===== config.mk =====
export PLATFORM = asap7
export DESIGN_NAME = shad_flag_stack
export DESIGN_NICKNAME = d
export VERILOG_FILES = /design/src/rtl/shad_flag_stack.sv
export SDC_FILE = /design/constraint.sdc
export NUM_CORES = 1
export LEC_CHECK = 0
export ABC_AREA = 1
export ABC_CLOCK_PERIOD_IN_PS = 200
export BUFFER_PORTS_ARGS = -buffer_cell BUFx2_ASAP7_75t_R
export CORE_ASPECT_RATIO = 0.75
export CORE_MARGIN = 1
export CORE_UTILIZATION = 35
export CORNER = BC
export CTS_CLUSTER_DIAMETER = 10
export DETAILED_ROUTE_END_ITERATION = 8
export PLACE_DENSITY = 0.64
export SYNTH_ARGS = -nofsm -noshare
export SYNTH_HDL_FRONTEND = slang
export SYNTH_SLANG_ARGS = --single-unit

===== constraint.sdc =====
# times in ps, capacitances in fF
create_clock -name CLK -period 200 [get_ports CLK]
set_input_delay 40 -clock CLK [delete_from_list [all_inputs] [get_ports CLK]]
set_output_delay 40 -clock CLK [all_outputs]
set_load 1 [all_outputs]

===== src/rtl/shad_flag_stack.sv =====
// shad_flag_stack: LIFO of WIDTH-bit flag snapshots for nested interrupts.
// PUSH saves the live flags on interrupt entry, POP discards the top entry on
// return; OUT presents the top snapshot (zero when empty) to the restore mux.
// Build option: define SHAD_WRAP_EN to make a push-when-full overwrite the
// oldest entry (circular buffer) instead of being dropped with ERR set.
module shad_flag_stack #(
  parameter int WIDTH = 2,
  parameter int DEPTH = 4
) (
  input  logic                         CLK,
  input  logic                         RST_N,
  input  logic [WIDTH-1:0]             IN,
  input  logic                         PUSH,
  input  logic                         POP,
  input  logic                         ERR_CLR,
  output logic [WIDTH-1:0]             OUT,
  output logic [$clog2(DEPTH+1)-1:0]   CNT,
  output logic                         FULL,
  output logic                         EMPTY,
  output logic                         ERR
);

  localparam int CW = $clog2(DEPTH + 1);
  localparam int PW = $clog2(DEPTH);
  localparam logic [CW-1:0] LP_DEPTH = CW'(DEPTH);
  localparam logic [PW-1:0] LP_LAST  = PW'(DEPTH - 1);

  // Entry storage and bookkeeping. r_wp is the next write slot; the top of
  // stack sits one slot below it, modulo DEPTH. When full, r_wp also points
  // at the oldest entry, which is what a wrapping push overwrites.
  logic [WIDTH-1:0] r_mem [DEPTH];
  logic [PW-1:0]    r_wp;
  logic [CW-1:0]    r_cnt;
  logic             r_err;

  logic [PW-1:0]    w_top;
  logic [PW-1:0]    w_wp_inc;
  logic             w_full;
  logic             w_empty;
  logic             w_wr_en;
  logic [PW-1:0]    w_wr_idx;
  logic [PW-1:0]    w_wp_nxt;
  logic [CW-1:0]    w_cnt_nxt;
  logic             w_err_set;

  // Status decodes and modulo-DEPTH pointer neighbours.
  always_comb begin
    w_full   = (r_cnt == LP_DEPTH);
    w_empty  = (r_cnt == '0);
    w_top    = (r_wp == '0)     ? LP_LAST : r_wp - PW'(1);
    w_wp_inc = (r_wp == LP_LAST) ? '0     : r_wp + PW'(1);
  end

  // Operation decode: selects write slot, next pointer/count and error event.
  always_comb begin
    w_wr_en   = 1'b0;
    w_wr_idx  = r_wp;
    w_wp_nxt  = r_wp;
    w_cnt_nxt = r_cnt;
    w_err_set = 1'b0;
    unique case ({PUSH, POP})
      2'b10: begin
        if (!w_full) begin
          w_wr_en   = 1'b1;
          w_wp_nxt  = w_wp_inc;
          w_cnt_nxt = r_cnt + CW'(1);
        end else begin
`ifdef SHAD_WRAP_EN
          w_wr_en   = 1'b1;
          w_wp_nxt  = w_wp_inc;
`else
          w_err_set = 1'b1;
`endif
        end
      end
      2'b01: begin
        if (!w_empty) begin
          w_wp_nxt  = w_top;
          w_cnt_nxt = r_cnt - CW'(1);
        end else begin
          w_err_set = 1'b1;
        end
      end
      2'b11: begin
        // Replace-top when something is stored; on an empty stack there is
        // no top to replace, so it degenerates to a plain push.
        w_wr_en = 1'b1;
        if (w_empty) begin
          w_wp_nxt  = w_wp_inc;
          w_cnt_nxt = r_cnt + CW'(1);
        end else begin
          w_wr_idx  = w_top;
        end
      end
      default: ;
    endcase
  end

  // Entry array: cleared on reset, single write port otherwise.
  always_ff @(posedge CLK) begin
    if (!RST_N) begin
      for (int unsigned i = 0; i < DEPTH; i++) begin
        r_mem[i] <= '0;
      end
    end else if (w_wr_en) begin
      r_mem[w_wr_idx] <= IN;
    end
  end

  // Pointer, count and sticky error; an error event beats ERR_CLR.
  always_ff @(posedge CLK) begin
    if (!RST_N) begin
      r_wp  <= '0;
      r_cnt <= '0;
      r_err <= 1'b0;
    end else begin
      r_wp  <= w_wp_nxt;
      r_cnt <= w_cnt_nxt;
      if (w_err_set) begin
        r_err <= 1'b1;
      end else if (ERR_CLR) begin
        r_err <= 1'b0;
      end
    end
  end

  // Output decodes of registered state.
  always_comb begin
    OUT   = w_empty ? '0 : r_mem[w_top];
    CNT   = r_cnt;
    FULL  = w_full;
    EMPTY = w_empty;
    ERR   = r_err;
  end

endmodule


==> results.md, run 1 <==
* Status: completed
* Ys Warns at 1
* Initial Util at 37.3%
* Global Route Usage Sum at 4.74%
* Overflow after GRT at 0
* Yosys reg bits at 14
* Root Buffer: BUFx2
* Syn Inst Count at 134
* Final Skew at 2.31 ps
* Routed via count at 1144
* Slew margin rel. at 81.8%
* Startpoint types: flop
* CP max FO at 6
* Num rows at 21
* GPL Wtd Cong at 0.518
* Final Cycle Share at 96.7%
* # IOs at 15
* Antenna cells at 0
* Initial DRC count at 31
* Dpl hpwl at 243 um
* PwrDens at 24700 nW/um^2
* CTS tree: built
* CP Capture Type: primary output
* RSZ-0062 raised after global routing: no
* Core area at 45.3 sq um
* Dominant synthesized flop cell: DFFHQNx1
* Placed insts at 192
* Register area share after synthesis at 24.2%
* Max VDD drop at 0.00657 V
* Mean routed wirelength per cell at 1.41 um
* Die Y at 8.01 um
* Syn Nets at 141
* Max-cap violations at 0
* Finished Layout Cells at 203
* Syn avg cell area at 0.126 sq um
* NumNets Final at 169
* Minimum clock period at 193 ps
* TritonCTS buffer count at 3
* Largest net degree at the start of global routing at 9
* CTS H-tree lvls at 1
* Fillers at 226
* Port bufs at 14
* Max Freq at 5170 MHz
* Area delta synth->final at 20.9%
* Post-DRT Antenna Nets at 0
* Synthesized area at 16.9 sq um
* Number of global-route vias before repair at 1091
* Critical Path RT at 160 ps
* Setup violators final at 0
* Area of the die at 80.3 sq um
* Final wirelength at 286 um
* Hold Crit Class: input port to flop
* DRC Markers at 0
* Router iterations before antenna repair at 2
* DR vias/cell at 5.64
* Worst EP arrival at 153 ps
* First-pass GRT wire length at 487 um
* Power Total at 0.504 mW
* WS Path Type: flop to primary output
* Synth cell types at 23
* Max Buffers Root-to-Sink at 2
* Proportion of layout cells with a drive suffix above 1 at 39.8%
* Final Max Slew Viols at 0
* Leak pwr at 12.9 nW
* Setup_tns at 0 ps
* Clk Latency, worst-skew pair at 32 ps
* Clock sink count at 14
* Measured slew at the worst slew-check pin at 58.3 ps
* Final hold viol count at 0
* Clock-pin slew on the worst setup and hold paths at 20 ps
* Die X at 10.0 um
* FFs w/ async S/R, synth at 0%
-- critical path: stages (launching register included) --
cell and delay [ps]:
DFFHQNx2 58, INVx4 16, OAI22x1 12, NAND2x1 11, AOI21x1 8, BUFx2 15
-- cells in the mapped netlist, types with 3 or more instances --
| library cell | count | area [sq um] |
|---|---|---|
| NAND2x2 | 3 | 0.437 |
| DFFHQNx1 | 14 | 4.08 |
| NOR2x1 | 11 | 0.962 |
| NAND2x1 | 19 | 1.66 |
| INVx1 | 13 | 0.569 |
| OA21x2 | 4 | 0.408 |
| NAND3x1 | 12 | 1.92 |
| XOR2x2 | 5 | 0.802 |
| OAI21x1 | 19 | 2.22 |
| NOR2x2 | 3 | 0.437 |
| AOI21x1 | 9 | 1.05 |
| AND2x2 | 6 | 0.525 |
-- routing by layer --
metal	global-route usage (%)	wire length, um
M4	1.63	17
M2	12.1	134
M6	0	0
M3	7.93	126
M5	1.66	7
M7	0	0
-- final timing paths --
check,startpoint,end,slack [ps],cells past startpoint
worst max-delay path,r_wp[0],OUT[1],7,5
worst min-delay path,ERR_CLR,ERR,25,3
worst max register to register,CNT[2],r_mem[1][1],12,8
worst min register to register,r_mem[3][0],r_mem[3][0],35,1
-- cells by family (layout without fill, tap and decap cells) --
logic type,after synthesis,after routing,share of synthesized area (%)
buffers and inverters,19,46,6.30
flip-flops,14,14,24.2
XOR/XNOR,6,6,5.70
AO/OA/AOI/OAI,35,35,24.2
AND/OR/NAND/NOR,60,60,39.6
-- power by group --
group,switching [mW],internal [mW],total [mW]
sequential,0.0187,0.130,0.148
combinational,0.158,0.129,0.287
clock,0.0362,0.0323,0.0685
-- per-stage QoR --
stage               hold slack, ps  cell area (sq um)  worst slack, ps  utilization (%)
CTS                           25.2               20.0             1.93             44.0
detailed placement            34.9               19.3             8.37             42.6
floorplan                     33.9               16.9             17.8                -
finish                        25.3               20.4             6.68             45.0
global route                  24.6               20.4            0.362             45.0
global placement              35.5               19.3             11.7             42.6
-- layout by cell type (no fill, tap or decap) --
cell / Yosys / layout
AND2x2: 6 / 6
AND4x1: 1 / 1
AO32x1: 1 / 1
AOI21x1: 9 / 9
BUFx2: 2 / 17
BUFx3: 2 / 14
BUFx4f: 1 / 1
DFFHQNx1: 14 / 11
DFFHQNx2: 0 / 3
INVx1: 13 / 11
INVx2: 1 / 2
INVx4: 0 / 1
NAND2x1: 19 / 18
NAND2x2: 3 / 4
NAND3x1: 12 / 12
NAND3x2: 1 / 1
NOR2x1: 11 / 11
NOR2x2: 3 / 3
OA21x2: 4 / 4
OAI21x1: 19 / 19
OAI22x1: 2 / 2
OR2x2: 2 / 2
OR3x1: 2 / 2
XNOR2x2: 1 / 1
XOR2x2: 5 / 5
-- state kept, by name, indices dropped and copies added (netlist names) --
register	cells
r_wp	2
ERR	1
r_mem	8
CNT	3
-- area by class of cell --
| cell class | count | area [sq um] | area share, % |
|---|---|---|---|
| repair buffers | 28 | 2.25 | 11.0 |
| multi-input cells | 101 | 11.8 | 57.8 |
| clock buffers | 4 | 0.335 | 1.64 |
| flip-flops and latches | 14 | 4.13 | 20.2 |
| well taps | 42 | 1.22 | 6.00 |
| inverters | 14 | 0.685 | 3.36 |
-- repair_timing --
| item | CTS | global route |
|---|---|---|
| resized for setup | 4 | 4 |
| hold buffers | 0 | 0 |
| endpoints found under the setup margin | 2 | 2 |
| pin swaps | 0 | 1 |
| setup buffers | 3 | 4 |
No activity file was read; power rests on OpenSTA's default activity.
==> run 2: changes to the inputs <==
--- a/config.mk
+++ b/config.mk
@@ -15,6 +15,7 @@
 export CTS_CLUSTER_DIAMETER = 10
 export DETAILED_ROUTE_END_ITERATION = 8
 export PLACE_DENSITY = 0.64
+export RECOVER_POWER = 100
 export SYNTH_ARGS = -nofsm -noshare
 export SYNTH_HDL_FRONTEND = slang
 export SYNTH_SLANG_ARGS = --single-unit
==> run 2 against run 1 <==
Compared with the run above:
- hold slack about the same
- critical endpoint unchanged
- non-clock buffer count stayed put
- clock-buffer cell count unchanged
- die area is the same
- via count increased by 0.35%
- critical path depth stayed put
- largest cell class unchanged
- global-route usage did not move
- clock skew is essentially flat
==> results.md, run 2 (synthesis results as in run 1) <==
* Biggest register: r_mem
* Slowest cell on crit path: DFFHQNx2
* Placed insts at 192
* Die X at 10.0 um
* Core area at 45.3 sq um
* PwrDens at 24500 nW/um^2
* Grt M4 use at 1.63%
* Number of global-route vias before repair at 1091
* Initial Util at 37.3%
* Placed Instance Area at 19.3 sq um
* Commonest cells after routing, fill and taps aside: BUFx2, NAND2x1, OAI21x1
* # IOs at 15
* Initial DRC count at 31
* Clock sink count at 14
* Num rows at 21
* Router iterations before antenna repair at 2
* Routed via count at 1148
* Fillers at 230
* Mean routed wirelength per cell at 1.42 um
* Dpl hpwl at 243 um
* Grt M3 use at 7.93%
* Slowest stage delay, CP at 58 ps
* CP max FO at 6
* CTS H-tree lvls at 1
* Setup_tns at 0 ps
* Final Skew at 2.28 ps
* Setup violators final at 0
* Clk Latency, worst-skew pair at 32 ps
* Max-cap violations at 0
* Root Buffer: BUFx2
* Final Max Slew Viols at 0
* M2 usage at 12.1%
* DR vias/cell at 5.66
* Max Buffers Root-to-Sink at 2
* Cts hold-fix bufs at 0
* Max reg flops at 8
* RSZ-0062 raised after global routing: no
* DRC Markers at 0
* Area of the die at 80.3 sq um
* Minimum clock period at 193 ps
* Largest net degree at the start of global routing at 9
* CP Cell Sequence: INVx4 > OAI22x1 > NAND2x1 > AOI21x1 > BUFx2
* Setup ws final at 6.84 ps
* Die Y at 8.01 um
* Post-DRT Antenna Nets at 0
* Overflow after GRT at 0
* Max Freq at 5180 MHz
* Leak pwr at 12.7 nW
* Gr busiest metal: M2
* Post-route design area at 20.3 sq um
* Critical Path RT at 160 ps
* Measured slew at the worst slew-check pin at 58.3 ps
* Proportion of layout cells with a drive suffix above 1 at 39.1%
* WS Path Type: flop to primary output
* Antenna cells at 0
* Final hold viol count at 0
* Area delta synth->final at 20.1%
* Clock-pin slew on the worst setup and hold paths at 20 ps
* Finished Layout Cells at 203
* First-pass GRT wire length at 487 um
* CP Capture Type: primary output
* Commonest non-fill, non-tap cell in the layout: BUFx2
* TritonCTS buffer count at 3
* CTS tree: built
* Startpoint types: flop
* Final Cycle Share at 96.6%
* Max VDD drop at 0.00642 V
* GPL Wtd Cong at 0.518
* Hold Crit Class: input port to flop
* Status: completed
* Global Route Usage Sum at 4.74%
* Port bufs at 14
* Final wirelength at 288 um
* Pre-CTS setup slack at 8.37 ps
* NumNets Final at 169
* Slew margin rel. at 81.8%
* Worst EP arrival at 153 ps
## run 2: changes by cell type in the layout (fill, tap and decap cells not counted)
cell | before | now
BUFx2 | 17 | 22
BUFx3 | 14 | 9
NAND2x1 | 18 | 19
NAND2x2 | 4 | 3
## run 2: timing repair
| item | in CTS | in global routing |
|---|---|---|
| setup endpoints to repair | 2 | 2 |
| pin swaps | 0 | 1 |
| gates cloned | 0 | 0 |
| resized for setup | 4 | 4 |
| hold endpoints to repair | 0 | 0 |
| setup buffers | 3 | 4 |
## run 2: path summary, 6_finish.rpt
check	end	start	slack, ps	depth (start not counted)
max	OUT[1]	r_wp[0]	7	5
min	ERR	ERR_CLR	25	3
max reg2reg	r_mem[1][1]	CNT[2]	11	8
min reg2reg	r_mem[3][0]	r_mem[3][0]	35	1
## run 2: stage by stage
step	utilization, %	hold WS [ps]	power (mW)
after floorplan	-	33.9	0.367
after global placement	42.6	35.5	0.405
after detailed placement	42.6	34.9	0.408
after CTS	44.0	25.2	0.484
after global routing	44.8	24.6	0.513
final	44.8	25.3	0.496
## run 2: report_power, final
group	switching, mW	total (mW)	internal (mW)	leakage [nW]
Clock	0.0360	0.0683	0.0323	0.217
Sequential	0.0171	0.147	0.130	2.40
Combinational	0.158	0.281	0.124	10.1
Total	0.211	0.496	0.285	12.7
## run 2: area by class of cell
cell class | instances | area, sq um | share of cell area [%]
tap | 42 | 1.22 | 6.04
multi-input combinational | 101 | 11.7 | 57.9
timing repair buffer | 28 | 2.17 | 10.7
inverter | 14 | 0.685 | 3.38
sequential | 14 | 4.13 | 20.3
clock buffer | 4 | 0.335 | 1.65
## run 2: routing by layer
metal | vias up | wire [um]
M2 | 608 | 135
M3 | 40 | 127
M5 | 0 | 7
M1 | 491 | -
M4 | 9 | 17
M6 | 0 | 0
M7 | - | 0
## run 2: critical path: cells and delay by family, from the launching register on
family | cells | cell delay [ps]
flops | 1 | 58
compound gates | 2 | 21
simple gates | 1 | 11
buf+inv | 2 | 31
==> run 3: changes to the inputs <==
--- a/config.mk
+++ b/config.mk
@@ -7,14 +7,14 @@
 export LEC_CHECK = 0
 export ABC_AREA = 1
 export ABC_CLOCK_PERIOD_IN_PS = 200
-export BUFFER_PORTS_ARGS = -buffer_cell BUFx2_ASAP7_75t_R
 export CORE_ASPECT_RATIO = 0.75
 export CORE_MARGIN = 1
 export CORE_UTILIZATION = 35
 export CORNER = BC
 export CTS_CLUSTER_DIAMETER = 10
 export DETAILED_ROUTE_END_ITERATION = 8
-export PLACE_DENSITY = 0.64
+export DONT_BUFFER_PORTS = 1
+export PLACE_DENSITY = 0.61
 export RECOVER_POWER = 100
 export SYNTH_ARGS = -nofsm -noshare
 export SYNTH_HDL_FRONTEND = slang
==> run 3 against run 2 <==
Compared with the run above:
- routed wire length is 7.6% higher
- via count fell by 0.26%
- first-iteration DRC count fell by 48%
- core utilization decreased by 1.6 points
- register-to-register slack about the same
- hold slack worse by 20 ps
- non-clock buffer count down 9
- total power rose by 0.15%
- global-route usage increased by 0.17 points
- largest cell class unchanged
- combinational power about the same
==> results.md, run 3 (synthesis results as in run 1) <==
* Status: completed
* Die X at 10.0 um
* Hold_ws at 5.50 ps
* Initial DRC count at 16
* CP Capture Type: primary output
* Cts hold-fix bufs at 0
* Initial Util at 37.3%
* GPL Wtd Cong at 0.500
* Num rows at 21
* Die Y at 8.01 um
* Clock sink count at 14
* Mean routed wirelength per cell at 1.60 um
* Commonest cells after routing, fill and taps aside: NAND2x1, OAI21x1, BUFx3
* Number of global-route vias before repair at 1040
* Proportion of layout cells with a drive suffix above 1 at 33.6%
* R2r startpoint: CNT[0]
* Core area at 45.3 sq um
* CTS tree: built
* Biggest register: r_mem
* HP Start: RST_N
* CP top delay family: flip-flops
* First-pass GRT wire length at 511 um
* RSZ-0062 raised after global routing: no
* Final Skew at 2.32 ps
* Max reg flops at 8
* Port bufs at 0
* WHS Endpoint: CNT[0]
* Minimum clock period at 191 ps
* TritonCTS buffer count at 3
* # IOs at 15
* Dpl hpwl at 249 um
* Final Max Slew Viols at 0
* M2 usage at 12.4%
* Slowest cell on crit path: DFFHQNx2
* Finished Layout Cells at 194
* Final wirelength at 310 um
* Startpoint types: flop
* Post-DRT Antenna Nets at 0
* Max-cap violations at 0
* Slew margin rel. at 81.1%
* Clock-pin slew on the worst setup and hold paths at 21 ps
* DR vias/cell at 5.90
* Grt M4 use at 2.09%
* Area delta synth->final at 15.9%
* Overflow after GRT at 0
* DRC Markers at 0
* Largest net degree at the start of global routing at 10
* Grt M3 use at 8.20%
* Final Cycle Share at 95.6%
* Max Freq at 5230 MHz
* NumNets Final at 160
* Router iterations before antenna repair at 2
* Placed insts at 179
* CTS H-tree lvls at 1
* Hold Crit Class: input port to flop
* Antenna cells at 0
* R2R cell count at 8
* Reg2Reg Setup Slack at 10 ps
* Clk Latency, worst-skew pair at 32 ps
* Setup_tns at 0 ps
* Max VDD drop at 0.00653 V
* Global Route Usage Sum at 4.91%
* Root Buffer: BUFx2
* Slowest stage delay, CP at 53 ps
* Routed via count at 1145
* WS Path Type: flop to primary output
* Worst path bufs/invs at 1
* CP max FO at 6
* CP Cell Sequence: BUFx3 > NAND2x1 > OA21x2 > AOI21x1
* Worst EP arrival at 151 ps
* Setup violators final at 0
* PwrDens at 25400 nW/um^2
* Final hold viol count at 0
* Critical Path RT at 160 ps
* WHS Path Cells at 2
* Area of the die at 80.3 sq um
* Gr busiest metal: M2
* Leak pwr at 12.6 nW
* Max Buffers Root-to-Sink at 2
* RR Endpoint: r_mem[3][0]
* Measured slew at the worst slew-check pin at 60.6 ps
run 3: changes by cell type in the layout (fill, tap and decap cells not counted):
| cell | previous run | this run |
|---|---|---|
| NOR2x1 | 11 | 13 |
| NOR2x2 | 3 | 1 |
| BUFx2 | 22 | 6 |
| BUFx3 | 9 | 16 |
| INVx1 | 11 | 12 |
| INVx4 | 1 | 0 |
run 3: per-layer routing:
| layer | routed length, um | part of all wire, % | up-vias |
|---|---|---|---|
| M3 | 137 | 44 | 53 |
| M7 | 0 | 0 | - |
| M2 | 135 | 44 | 607 |
| M5 | 8 | 2.6 | 0 |
| M4 | 28 | 9.0 | 12 |
| M6 | 0 | 0 | 0 |
| M1 | - | - | 473 |
run 3: stage by stage:
step                utilization, %  power [mW]  cell area, sq um  setup slack (ps)
CTS                           42.1       0.482              19.1              2.00
finish                        43.2       0.497              19.6              8.88
floorplan                        -       0.367              16.9              17.8
detailed placement            40.5       0.403              18.4              12.7
global placement              40.5       0.401              18.4              14.2
global route                  43.2       0.516              19.6              2.17
run 3: worst max-delay path by stage:
stage	from	endpoint	slack (ps)	depth (start not counted)
after global placement	CNT[1]	CNT[2]	14	8
after detailed placement	CNT[1]	r_mem[0][1]	13	7
final	r_wp[1]	OUT[0]	9	4
after global routing	CNT[1]	OUT[1]	2	4
after CTS	r_wp[1]	OUT[0]	2	4
after floorplan	CNT[2]	r_wp[0]	18	6
run 3: timing repair:
action,CTS,global route
pin swaps,0,1
setup buffers,4,7
cloned,0,0
resized for setup,3,1
endpoints found under the setup margin,2,2
run 3: area by class of cell:
class	instances	area, sq um
timing repair buffer	19	1.62
clock buffer	4	0.335
fill	211	25.7
sequential	14	4.13
inverter	14	0.642
tap	42	1.22
multi-input combinational	101	11.6
run 3: power breakdown:
group / total (mW) / internal (mW) / leakage (nW) / switching (mW)
Combinational: 0.283 / 0.126 / 9.94 / 0.156
Clock: 0.0706 / 0.0323 / 0.217 / 0.0383
Sequential: 0.144 / 0.129 / 2.41 / 0.0142
